--- config.mk ---
export PLATFORM = asap7
export DESIGN_NAME = rs_select_queue
export DESIGN_NICKNAME = d
export VERILOG_FILES = /design/src/rtl/rs_select_queue.sv
export SDC_FILE = /design/constraint.sdc
export NUM_CORES = 1
export LEC_CHECK = 0
export BUFFER_PORTS_ARGS = -buffer_cell BUFx4_ASAP7_75t_R
export CAP_MARGIN = 20
export CORE_ASPECT_RATIO = 0.6
export CORE_MARGIN = 1
export CORE_UTILIZATION = 60
export CORNER = TC
export DETAILED_ROUTE_END_ITERATION = 6
export PLACE_DENSITY = 0.8
export SETUP_SLACK_MARGIN = 15.0
export SYNTH_ARGS = -nofsm -noshare
export SYNTH_HDL_FRONTEND = slang
export SYNTH_SLANG_ARGS = --single-unit
--- constraint.sdc ---
# times in ps, capacitances in fF
create_clock -name i_clk -period 490 [get_ports i_clk]
set_input_delay 49 -clock i_clk [delete_from_list [all_inputs] [get_ports i_clk]]
set_output_delay 49 -clock i_clk [all_outputs]
set_load 10 [all_outputs]
--- src/rtl/rs_select_queue.sv ---
// rs_select_queue: reservation-station entry array with lowest-index
// allocation and lowest-index issue select. Entries track per-source
// readiness, wake up on writeback broadcasts, are allocated by dispatch
// and retired by the issue handshake.
module rs_select_queue #(
  parameter int ENTRY_NUM = 8,
  parameter int ENTRY_SEL = 3,
  parameter int TAG_W     = 6,
  parameter int PAYLOAD_W = 32
) (
  input  logic                 i_clk,
  input  logic                 i_rst_n,
  input  logic                 i_flush,
  input  logic                 i_disp_vld,
  output logic                 o_disp_rdy,
  input  logic [PAYLOAD_W-1:0] i_disp_payload,
  input  logic [TAG_W-1:0]     i_disp_tag1,
  input  logic [TAG_W-1:0]     i_disp_tag2,
  input  logic                 i_disp_rdy1,
  input  logic                 i_disp_rdy2,
  input  logic                 i_wb_vld,
  input  logic [TAG_W-1:0]     i_wb_tag,
  output logic                 o_issue_vld,
  input  logic                 i_issue_rdy,
  output logic [ENTRY_SEL-1:0] o_issue_idx,
  output logic [PAYLOAD_W-1:0] o_issue_payload,
  output logic [ENTRY_SEL:0]   o_busy_cnt
);

  localparam logic [ENTRY_SEL:0] CNT_ONE = (ENTRY_SEL+1)'(1);

  // Per-entry registered state
  logic [ENTRY_NUM-1:0] busy_q;
  logic [ENTRY_NUM-1:0] rdy1_q;
  logic [ENTRY_NUM-1:0] rdy2_q;
  logic [TAG_W-1:0]     tag1_q    [ENTRY_NUM];
  logic [TAG_W-1:0]     tag2_q    [ENTRY_NUM];
  logic [PAYLOAD_W-1:0] payload_q [ENTRY_NUM];
  logic [ENTRY_SEL:0]   busy_cnt_q;

  // Request vectors and their picks
  logic [ENTRY_NUM-1:0] free_vec;
  logic [ENTRY_NUM-1:0] cand_vec;
  logic [ENTRY_SEL-1:0] alloc_idx;
  logic [ENTRY_SEL-1:0] issue_idx;
  logic                 disp_fire;
  logic                 issue_fire;
  logic                 disp_rdy1;
  logic                 disp_rdy2;

  // Both vectors come purely from registered state, so there is no
  // combinational path from wakeup or issue into select or allocation.
  assign free_vec = ~busy_q;
  assign cand_vec = busy_q & rdy1_q & rdy2_q;

  assign o_disp_rdy      = |free_vec;
  assign o_issue_vld     = (|cand_vec) && !i_flush;
  assign o_issue_idx     = issue_idx;
  assign o_issue_payload = payload_q[issue_idx];
  assign o_busy_cnt      = busy_cnt_q;

  assign disp_fire  = i_disp_vld && o_disp_rdy && !i_flush;
  assign issue_fire = o_issue_vld && i_issue_rdy;

  // A source being broadcast in the dispatch cycle is captured as ready.
  assign disp_rdy1 = i_disp_rdy1 || (i_wb_vld && (i_wb_tag == i_disp_tag1));
  assign disp_rdy2 = i_disp_rdy2 || (i_wb_vld && (i_wb_tag == i_disp_tag2));

  // Lowest free index, scanned from the top so the lowest hit wins.
  always_comb begin
    alloc_idx = '0;
    for (int i = ENTRY_NUM - 1; i >= 0; i--) begin
      if (free_vec[i]) alloc_idx = ENTRY_SEL'(i);
    end
  end

  // Lowest candidate index, same scan direction as allocation.
  always_comb begin
    issue_idx = '0;
    for (int i = ENTRY_NUM - 1; i >= 0; i--) begin
      if (cand_vec[i]) issue_idx = ENTRY_SEL'(i);
    end
  end

  // Entry update: flush beats everything; otherwise dispatch writes a free
  // entry, issue retires the selected busy entry (dropping any wakeup to it),
  // and remaining busy entries pick up matching broadcasts.
  always_ff @(posedge i_clk or negedge i_rst_n) begin
    if (!i_rst_n) begin
      busy_q <= '0;
      rdy1_q <= '0;
      rdy2_q <= '0;
      for (int i = 0; i < ENTRY_NUM; i++) begin
        tag1_q[i]    <= '0;
        tag2_q[i]    <= '0;
        payload_q[i] <= '0;
      end
    end else if (i_flush) begin
      busy_q <= '0;
      rdy1_q <= '0;
      rdy2_q <= '0;
    end else begin
      for (int i = 0; i < ENTRY_NUM; i++) begin
        if (disp_fire && (alloc_idx == ENTRY_SEL'(i))) begin
          busy_q[i]    <= 1'b1;
          payload_q[i] <= i_disp_payload;
          tag1_q[i]    <= i_disp_tag1;
          tag2_q[i]    <= i_disp_tag2;
          rdy1_q[i]    <= disp_rdy1;
          rdy2_q[i]    <= disp_rdy2;
        end else if (issue_fire && (issue_idx == ENTRY_SEL'(i))) begin
          busy_q[i] <= 1'b0;
          rdy1_q[i] <= 1'b0;
          rdy2_q[i] <= 1'b0;
        end else if (busy_q[i] && i_wb_vld) begin
          if (tag1_q[i] == i_wb_tag) rdy1_q[i] <= 1'b1;
          if (tag2_q[i] == i_wb_tag) rdy2_q[i] <= 1'b1;
        end
      end
    end
  end

  // Occupancy counter tracking popcount(busy) incrementally.
  always_ff @(posedge i_clk or negedge i_rst_n) begin
    if (!i_rst_n) begin
      busy_cnt_q <= '0;
    end else if (i_flush) begin
      busy_cnt_q <= '0;
    end else begin
      case ({disp_fire, issue_fire})
        2'b10:   busy_cnt_q <= busy_cnt_q + CNT_ONE;
        2'b01:   busy_cnt_q <= busy_cnt_q - CNT_ONE;
        default: busy_cnt_q <= busy_cnt_q;
      endcase
    end
  end

endmodule

After elaboration in Yosys (flattened, before gate mapping)
Cells that the tools add are included.
{ "word_totals": {"ff_bits": 380, "input_bits": 58, "out_inout_bits": 41} }
{ "op_classes": {"add_sub_neg": 2, "order_cmp": 1, "n_eq_ne": 34, "n_mux": 104, "bitwise": 5, "reduce_logical": 94} }
{ "ops": {"columns": ["op", "n"], "rows": [
  ["$eq 6x6->1", 18],
  ["$bmux 32 s3", 1],
  ["$reduce_bool 4->1", 24],
  ["$mux 1", 80],
  ["$mux 32", 2],
  ["$mux 3", 16],
  ["$reduce_and 2->1", 24],
  ["$logic_and 1x1->1", 30],
  ["$reduce_bool 3->1", 9],
  ["$eq 3x3->1 const B", 8],
  ["$mux 8", 3],
  ["$and 8x8->8", 2],
  ["$reduce_or 8->1", 2],
  ["$eq 3x2->1 const B", 4],
  ["$not 8->8", 1],
  ["$pmux 4 s2", 1],
  ["$eq 3x1->1 const B", 2],
  ["$logic_not 3->1", 2],
  ["$add 4x1->4 const B", 1],
  ["$ge 4x4->1 const B", 1],
  ["$mux 4", 1],
  ["$not 3->4", 1],
  ["$sub 4x1->4 const B", 1],
  ["$eq 2x1->1 const B", 1],
  ["4 further kinds", 5]
]} }

Longest topological paths before layout
Gate-level depths: netlist of the first run.
{ "logic_depth": {"depth_word": 15, "depth_mapped": 11} }

Worst setup path before layout of the first run
OpenSTA, ideal clock, no wires.
{ "synth_path": {"path_type": "register to output", "startpoint": "reg busy_q[2]", "endpoint": "out o_issue_payload[0]", "arrival_ps": 343.0, "required_time_ps": 441.0, "slack_ps": 98.0, "stages_incl_launch_ff": 10, "path_buffers": 3, "path_cell_list": "DFFASRHQNx1 BUFx6f NOR3x1 OR5x1 OA211x2 BUFx6f INVx1 BUFx3 AO21x1 OA22x2"} }
{ "synth_via": {"elab_chain_len": 9} }
{ "synth_rtl": {"columns": ["item", "line_no", "rtl"], "rows": [
  ["from (decl)", "33", "logic [ENTRY_NUM-1:0] busy_q;"],
  ["from (signal assigned)", "90", "busy_q <= '0;"],
  ["from (signal assigned)", "99", "busy_q <= '0;"],
  ["from (signal, indexed assignment)", "105", "busy_q[i] <= 1'b1;"],
  ["$and 8x8->8 (2 in series)", "54", "assign cand_vec = busy_q & rdy1_q & rdy2_q;"],
  ["$mux 3 (3 in series)", "81", "if (cand_vec[i]) issue_idx = ENTRY_SEL'(i);"],
  ["net o_issue_idx[0]", "25", "output logic [ENTRY_SEL-1:0] o_issue_idx,"],
  ["$not 3->4 (implied by the code)", "59", "assign o_issue_payload = payload_q[issue_idx];"],
  ["$bmux 32 s3", "59", null],
  ["$mux 32 (implied by the code) (2 in series)", "59", null],
  ["to (decl)", "26", "output logic [PAYLOAD_W-1:0] o_issue_payload,"]
]} }
The timed path passes the listed nets, and every way through them passes these cells. The select of a mux whose other input is x is not followed.

Worst setup path after layout of the first run
{ "layout_path": {"startpoint": "reg rdy2_q[0]", "endpoint": "out o_issue_payload[8]"} }
{ "layout_via": {"elab_chain_len": 6} }
{ "layout_rtl": {"columns": ["item", "line_no", "rtl"], "rows": [
  ["from (decl)", "35", "logic [ENTRY_NUM-1:0] rdy2_q;"],
  ["from (signal, indexed assignment)", "110", "rdy2_q[i] <= disp_rdy2;"],
  ["$and 8x8->8", "54", null],
  ["$mux 3", "81", null],
  ["$not 3->4 (implied by the code)", "59", null],
  ["$bmux 32 s3", "59", null],
  ["$mux 32 (implied by the code) (2 in series)", "59", null]
]} }
Every way passes these cells. The select of a mux whose other input is x is not followed.

==> results of run 1 <==
worst min-delay path: stages:
cell    delay, ps
BUFx2          13
BUFx2          16
BUFx10         20
BUFx10         28
sequential cells by signal, indices dropped and copies added, names as in the netlist:
| register | flops |
|---|---|
| tag1_q | 48 |
| busy_q | 8 |
| rdy2_q | 8 |
| rdy1_q | 8 |
| o_busy_cnt | 4 |
| payload_q | 256 |
| tag2_q | 48 |
area by class of cell:
cell class | count | share of cell area
Timing Repair inverter | 1 | 0.0002562
Clock buffer | 26 | 0.02050
Sequential cell | 380 | 0.4219
Tie cell | 380 | 0.04868
Tap cell | 158 | 0.01349
Timing Repair Buffer | 237 | 0.08114
Inverter | 156 | 0.02063
Multi-Input combinational cell | 1272 | 0.3920
Clock inverter | 6 | 0.001367
power breakdown:
group          leakage [nW]  internal (mW)  switching (mW)
logic                   194          0.276           0.271
registers              67.1          0.857          0.0895
clock network          11.4          0.305           0.313
final timing paths:
kind | start | endpoint | slack, ps | cells past startpoint
min in group i_clk | i_disp_payload[6] | payload_q[198]$_DFFE_PN0P_ | 8 | 3
hold / removal | i_rst_n | tag1_q[32]$_DFFE_PN0P_ | 7 | 4
max in group asynchronous | i_rst_n | tag2_q[44]$_DFFE_PN0P_ | 344 | 5
setup reg to reg | busy_q[0]$_DFFE_PN0P_ | payload_q[107]$_DFFE_PN0P_ | 45 | 7
hold reg to reg | payload_q[106]$_DFFE_PN0P_ | payload_q[106]$_DFFE_PN0P_ | 70 | 2
setup / recovery | rdy2_q[0]$_DFFE_PN0P_ | o_issue_payload[8] | -22 | 11
layer usage:
layer | wire length (um) | up-vias | track usage | share of wire
M2 | 2310 | 11961 | 0.3752 | 0.32
M3 | 3334 | 2293 | 0.2815 | 0.46
M5 | 146 | 4 | 0.01679 | 0.020
M1 | - | 7381 | - | -
M4 | 1410 | 175 | 0.03917 | 0.20
M7 | 0 | - | 0 | 0
M6 | 6 | 0 | 0 | 0.00083
logic make-up after synthesis:
logic type / after synthesis
AOI/OAI and AO/OA: 705
xor gates and xnor gates: 105
adders and majority gates: 1
buffers and inverters: 340
DFF: 380
other: 1
and+or+nand+nor: 461
metrics by stage:
stage / utilization / cells
detailed placement: 0.6595 / 2500
CTS: 0.6952 / 2608
floorplan: - / 2372
finish: 0.6974 / 2616
global placement: 0.6595 / 2500
global route: 0.6974 / 2616
synth_stat cells (2+ instances only):
master       count  area share
OA33x2           4      0.0019
OA21x2         110       0.037
AOI21x1         33       0.013
OR2x2            2     0.00058
OR3x1           22      0.0064
NAND3x1          2      0.0011
NAND2x2          2     0.00097
AND3x1          46       0.013
AND2x2           8      0.0023
AO32x1           8      0.0031
OA22x2          14      0.0068
NOR3x1           6      0.0032
AO21x1         368        0.11
BUFx6f          11      0.0054
XNOR2x2        105       0.056
OAI22x1         36       0.018
OR5x1           16      0.0062
BUFx2          151       0.037
OR4x1           37       0.013
NAND2x1         42       0.012
BUFx3           19      0.0055
BUFx12f          2      0.0018
INVx1          154       0.022
AO222x2         15      0.0088
AO22x1           7      0.0031
OAI21x1         37       0.014
DFFASRHQNx1    380        0.48
NOR2x1         226       0.066
AOI211x1        19       0.011
OA211x2         52       0.020
AND4x1          48       0.016
AND5x1           2     0.00078
cells in the final DEF (no fill, tap or decap), types with 49 or more instances in the layout:
cell type	n
OA21x2	110
BUFx4	65
NOR2x1	225
INVx1	151
AO21x1	367
DFFASRHQNx1	380
BUFx6f	65
BUFx2	49
TIEHIx1	380
XNOR2x2	105
OA211x2	52
what timing repair did:
item | in CTS | in global routing
pin swaps | 40 | 16
endpoints found under the setup margin | 34 | 33
hold endpoints to repair | 311 | 12
setup buffers | 21 | 6
cloned | 8 | 0
gates resized for setup | 113 | 1
hold buffers | 47 | 1
==> out/results.txt, run 1 <==
status - finished with violations
failing checks - negative setup slack
via count - 21814
register area - 144.1 sq um
largest family of logic cells by synthesized area - compound AO/OA/AOI/OAI gates
Slowest-stage cell, CP - DFFASRHQNx1
row count - 63
CP Cell Sequence - NOR3x1, BUFx3, OR3x1, OA211x2, BUFx6f, BUFx6f, NOR2x2, BUFx6f, AO222x2, OA22x2, BUFx6f
width of the die - 30.85 um
# DRC - 0
pin count of the biggest net entering global routing - 161
Worst path most repeated cell - BUFx6f
CP required - 441 ps
TritonCTS clock tree - built
gr usage total - 0.1447
core area - 489.6 sq um
post-synthesis cell count - 1993
simple logic cell fraction of the synthesized area - 0.1433
P_leak - 272.7 nW
Ys Warns - 1
Mapped Area - 299.6 sq um
WP data arrival - 463 ps
XOR/XNOR share of the synthesized area - 0.05620
WL per Instance - 2.756 um
clk_skew - 9.625 ps
MaxCap Viol Count - 0
pins over their slew limit - 0
crit-path max FO - 10
antenna-violating nets left - 0
synthesized area per cell - 0.1504 sq um
post-route worst setup slack - -21.84 ps
clk buf depth - 3
startpoint types - flip-flop
min cycle time layout - 511.8 ps
post-synthesis sequential area ratio - 0.4807
WL final - 7.209 mm
routability cong. - 0.5847
Place WS - 42.28 ps
CTS root buf - BUFx8
share of post-route cells with drive strength above 1 - 0.2417
Starting Density - 0.6120
crit path kind - reg2out
DRT iter0 DRCs - 647
# IOs - 99
worst hold path class - in2async
setup_tns - -484.7 ps
Worst Path Buf+Inv - 5
Slew @ Worst Pin - 289.5 ps
Worst slew margin - 0.09540
CTS sink cnt - 380
WHS - 6.864 ps
area grow syn2layout - 13.94%
post-DP HPWL - 4.281 mm
RSZ-0062 raised after global routing - yes
Via-to-Cell Ratio - 8.339
fillers - 2354
Final #Nets - 2506
post-synthesis compound-gate area fraction - 0.2462
multi-input logic area - 133.8 sq um
maximum vdd drop - 3.590 mV
number of global-route vias before repair - 19244
final hold vios - 0
1st-pass router iterations - 4
die area - 595.7 sq um
Congestion Overflow GR - 0
post-route cell area - 341.4 sq um
critical path's top delay family - buffers and inverters
Final Power - 2.112 mW
final setup vio count - 32
Yosys cell types - 41
fin crit share - 1.045
Die Y - 19.31 um
Skew-Pair Late Insertion Delay - 91 ps
global-route wire length before repair - 11.00 mm
fmax - 1954 MHz
ys async rst share - 1.000
ANT cells - 0
dpl cell area - 322.9 sq um
ys flop type - DFFASRHQNx1
total CTS buffers - 19
htree depth - 1
CP peak stage delay - 74 ps
Port-buffer cells - 98
Yosys reg bits - 380
pwr dens - 6185 nW/um^2
Adder-Cell Fraction of Synth Area - 0.0006812
Reg clk slew, reported paths - 20 ps
Crit. End Element - primary output
No activity file was read; power rests on OpenSTA's default activity.
==> inputs of run 2 (changes only) <==
PLACE_DENSITY = 0.82   (was 0.8)
SLEW_MARGIN = 20   (was not set)
==> out/results.txt, run 2 (synthesis results as in run 1) <==
worst hold path class - in2reg
fillers - 2309 (-1.9%)
post-route worst setup slack - -46.04 ps (-24.21 ps)
# DRC - 0 (unchanged)
final setup vio count - 32 (unchanged)
top flop regs - payload_q x256, tag1_q x48, tag2_q x48
final hold vios - 0 (unchanged)
register area - 144.1 sq um (unchanged)
# IOs - 99 (unchanged)
Reg clk slew, reported paths - 24 ps (+4 ps)
WL per Instance - 2.725 um (-1.1%)
die area - 595.7 sq um (unchanged)
width of the die - 30.85 um (unchanged)
Crit. End Element - primary output
CTS sink cnt - 380 (unchanged)
total CTS buffers - 19 (unchanged)
DRT iter0 DRCs - 652 (+0.77%)
ANT cells - 0 (unchanged)
Post-Layout Cell Count - 2614 (-0.076%)
Starting Density - 0.6120 (unchanged)
fin crit share - 1.094 (+0.04940)
Via-to-Cell Ratio - 8.306 (-0.39%)
pins over their slew limit - 0 (unchanged)
startpoint types - flip-flop
post-DP HPWL - 4.298 mm (+0.40%)
routability cong. - 0.5896 (+0.84%)
clk buf depth - 3 (unchanged)
Die Y - 19.31 um (unchanged)
share of post-route cells with drive strength above 1 - 0.2406 (-0.001025)
Worst slew margin - 0.2682 (+0.1728)
Final #Nets - 2503 (-0.12%)
pwr dens - 6254 nW/um^2 (+1.1%)
most frequent cells in the layout - DFFASRHQNx1, TIEHIx1, AO21x1
CP required - 441 ps (about the same)
Port-buffer cells - 98 (unchanged)
setup_tns - -967.0 ps (-482.3 ps)
multi-input logic area - 133.9 sq um (about the same)
clk_skew - 11.98 ps (+2.356 ps)
via count - 21712 (-0.47%)
min cycle time layout - 536.0 ps (+24.21 ps)
crit path kind - reg2out
global-route wire length before repair - 10.85 mm (-1.4%)
failing checks - negative setup slack
P_leak - 267.6 nW (-1.9%)
WP data arrival - 487 ps (+24 ps)
area grow syn2layout - 13.44%
antenna-violating nets left - 0 (unchanged)
Skew-Pair Late Insertion Delay - 96 ps (+5 ps)
core area - 489.6 sq um (unchanged)
max FFs per register - 256 (unchanged)
DP Cell Count - 2501 (+0.040%)
pin count of the biggest net entering global routing - 94 (-42%)
status - finished with violations
crit-path max FO - 64 (+54)
row count - 63 (unchanged)
WL final - 7.124 mm (-1.2%)
number of global-route vias before repair - 19160 (-0.44%)
gr usage total - 0.1424 (-0.002330)
1st-pass router iterations - 4 (unchanged)
fmax - 1866 MHz (-4.5%)
htree depth - 1 (unchanged)
RSZ-0062 raised after global routing - yes
Biggest register - payload_q
CTS root buf - BUFx8
Slew @ Worst Pin - 234.2 ps (-55.28 ps)
Congestion Overflow GR - 0 (unchanged)
MaxCap Viol Count - 0 (unchanged)
TritonCTS clock tree - built
maximum vdd drop - 4.399 mV (+23%)
[run 2: timing repair]
item                                    4_1_cts  5_1_grt
pin swaps                                    33       12
setup buffers                                15       13
gates resized for setup                      85       26
gates cloned                                  5        1
hold buffers                                 47        1
endpoints found under the setup margin       33       33
hold endpoints to repair                    306        8
[run 2: metal layers]
layer / global-route usage / vias up / wire length, um
M7: 0 / - / 0
M6: 0 / 0 / 0
M5: 0.01824 / 2 / 149
M4: 0.04621 / 151 / 1405
M3: 0.2769 / 2273 / 3303
M2: 0.3604 / 11907 / 2266
M1: - / 7379 / -
[run 2: area by class of cell]
type | count | area share
repair inverters | 1 | 0.0003431
well taps | 158 | 0.01355
clock buffers | 32 | 0.02235
tie cells | 380 | 0.04890
flip-flops and latches | 380 | 0.4238
inverters | 156 | 0.02085
multi-input cells | 1273 | 0.3941
repair buffers | 233 | 0.07575
clock inverters | 1 | 0.0004289
[run 2: stage by stage]
stage	util	area (sq um)	hold slack [ps]	worst slack, ps	power (mW)
after global routing	0.6943	339.9	2.723	-40.79	2.172
after detailed placement	0.6588	322.6	56.34	28.65	1.478
final	0.6943	339.9	4.097	-46.04	2.126
after CTS	0.6899	337.7	3.075	-34.71	2.117
after floorplan	-	316.2	27.84	97.97	1.373
after global placement	0.6588	322.6	55.71	33.22	1.470
[run 2: final timing paths]
check,from,endpoint,slack [ps],depth (start not counted)
max,rdy2_q[6]$_DFFE_PN0P_,o_issue_payload[9],-46,8
min,i_disp_payload[8],payload_q[136]$_DFFE_PN0P_,4,3
max reg2reg,busy_q[0]$_DFFE_PN0P_,o_busy_cnt[2]$_DFFE_PN0P_,38,11
min reg2reg,payload_q[122]$_DFFE_PN0P_,payload_q[122]$_DFFE_PN0P_,69,2
max in group asynchronous,i_rst_n,busy_q[1]$_DFFE_PN0P_,382,4
min in group asynchronous,i_rst_n,tag1_q[36]$_DFFE_PN0P_,7,4
[run 2: critical path: stages, from the launching register on]
cell and delay, ps:
DFFASRHQNx1 71, OA33x2 50, OA31x2 33, BUFx6f 33
OA21x2 55, AO21x1 25, OAI22x1 15, OA21x2 28
BUFx6f 23
[run 2: where the power goes]
group / switching [mW] / leakage [nW] / total (mW) / internal, mW
combinational: 0.270 / 189 / 0.545 / 0.276
sequential: 0.0892 / 67.1 / 0.946 / 0.856
clock: 0.313 / 11.8 / 0.635 / 0.322
total: 0.672 / 268 / 2.13 / 1.45
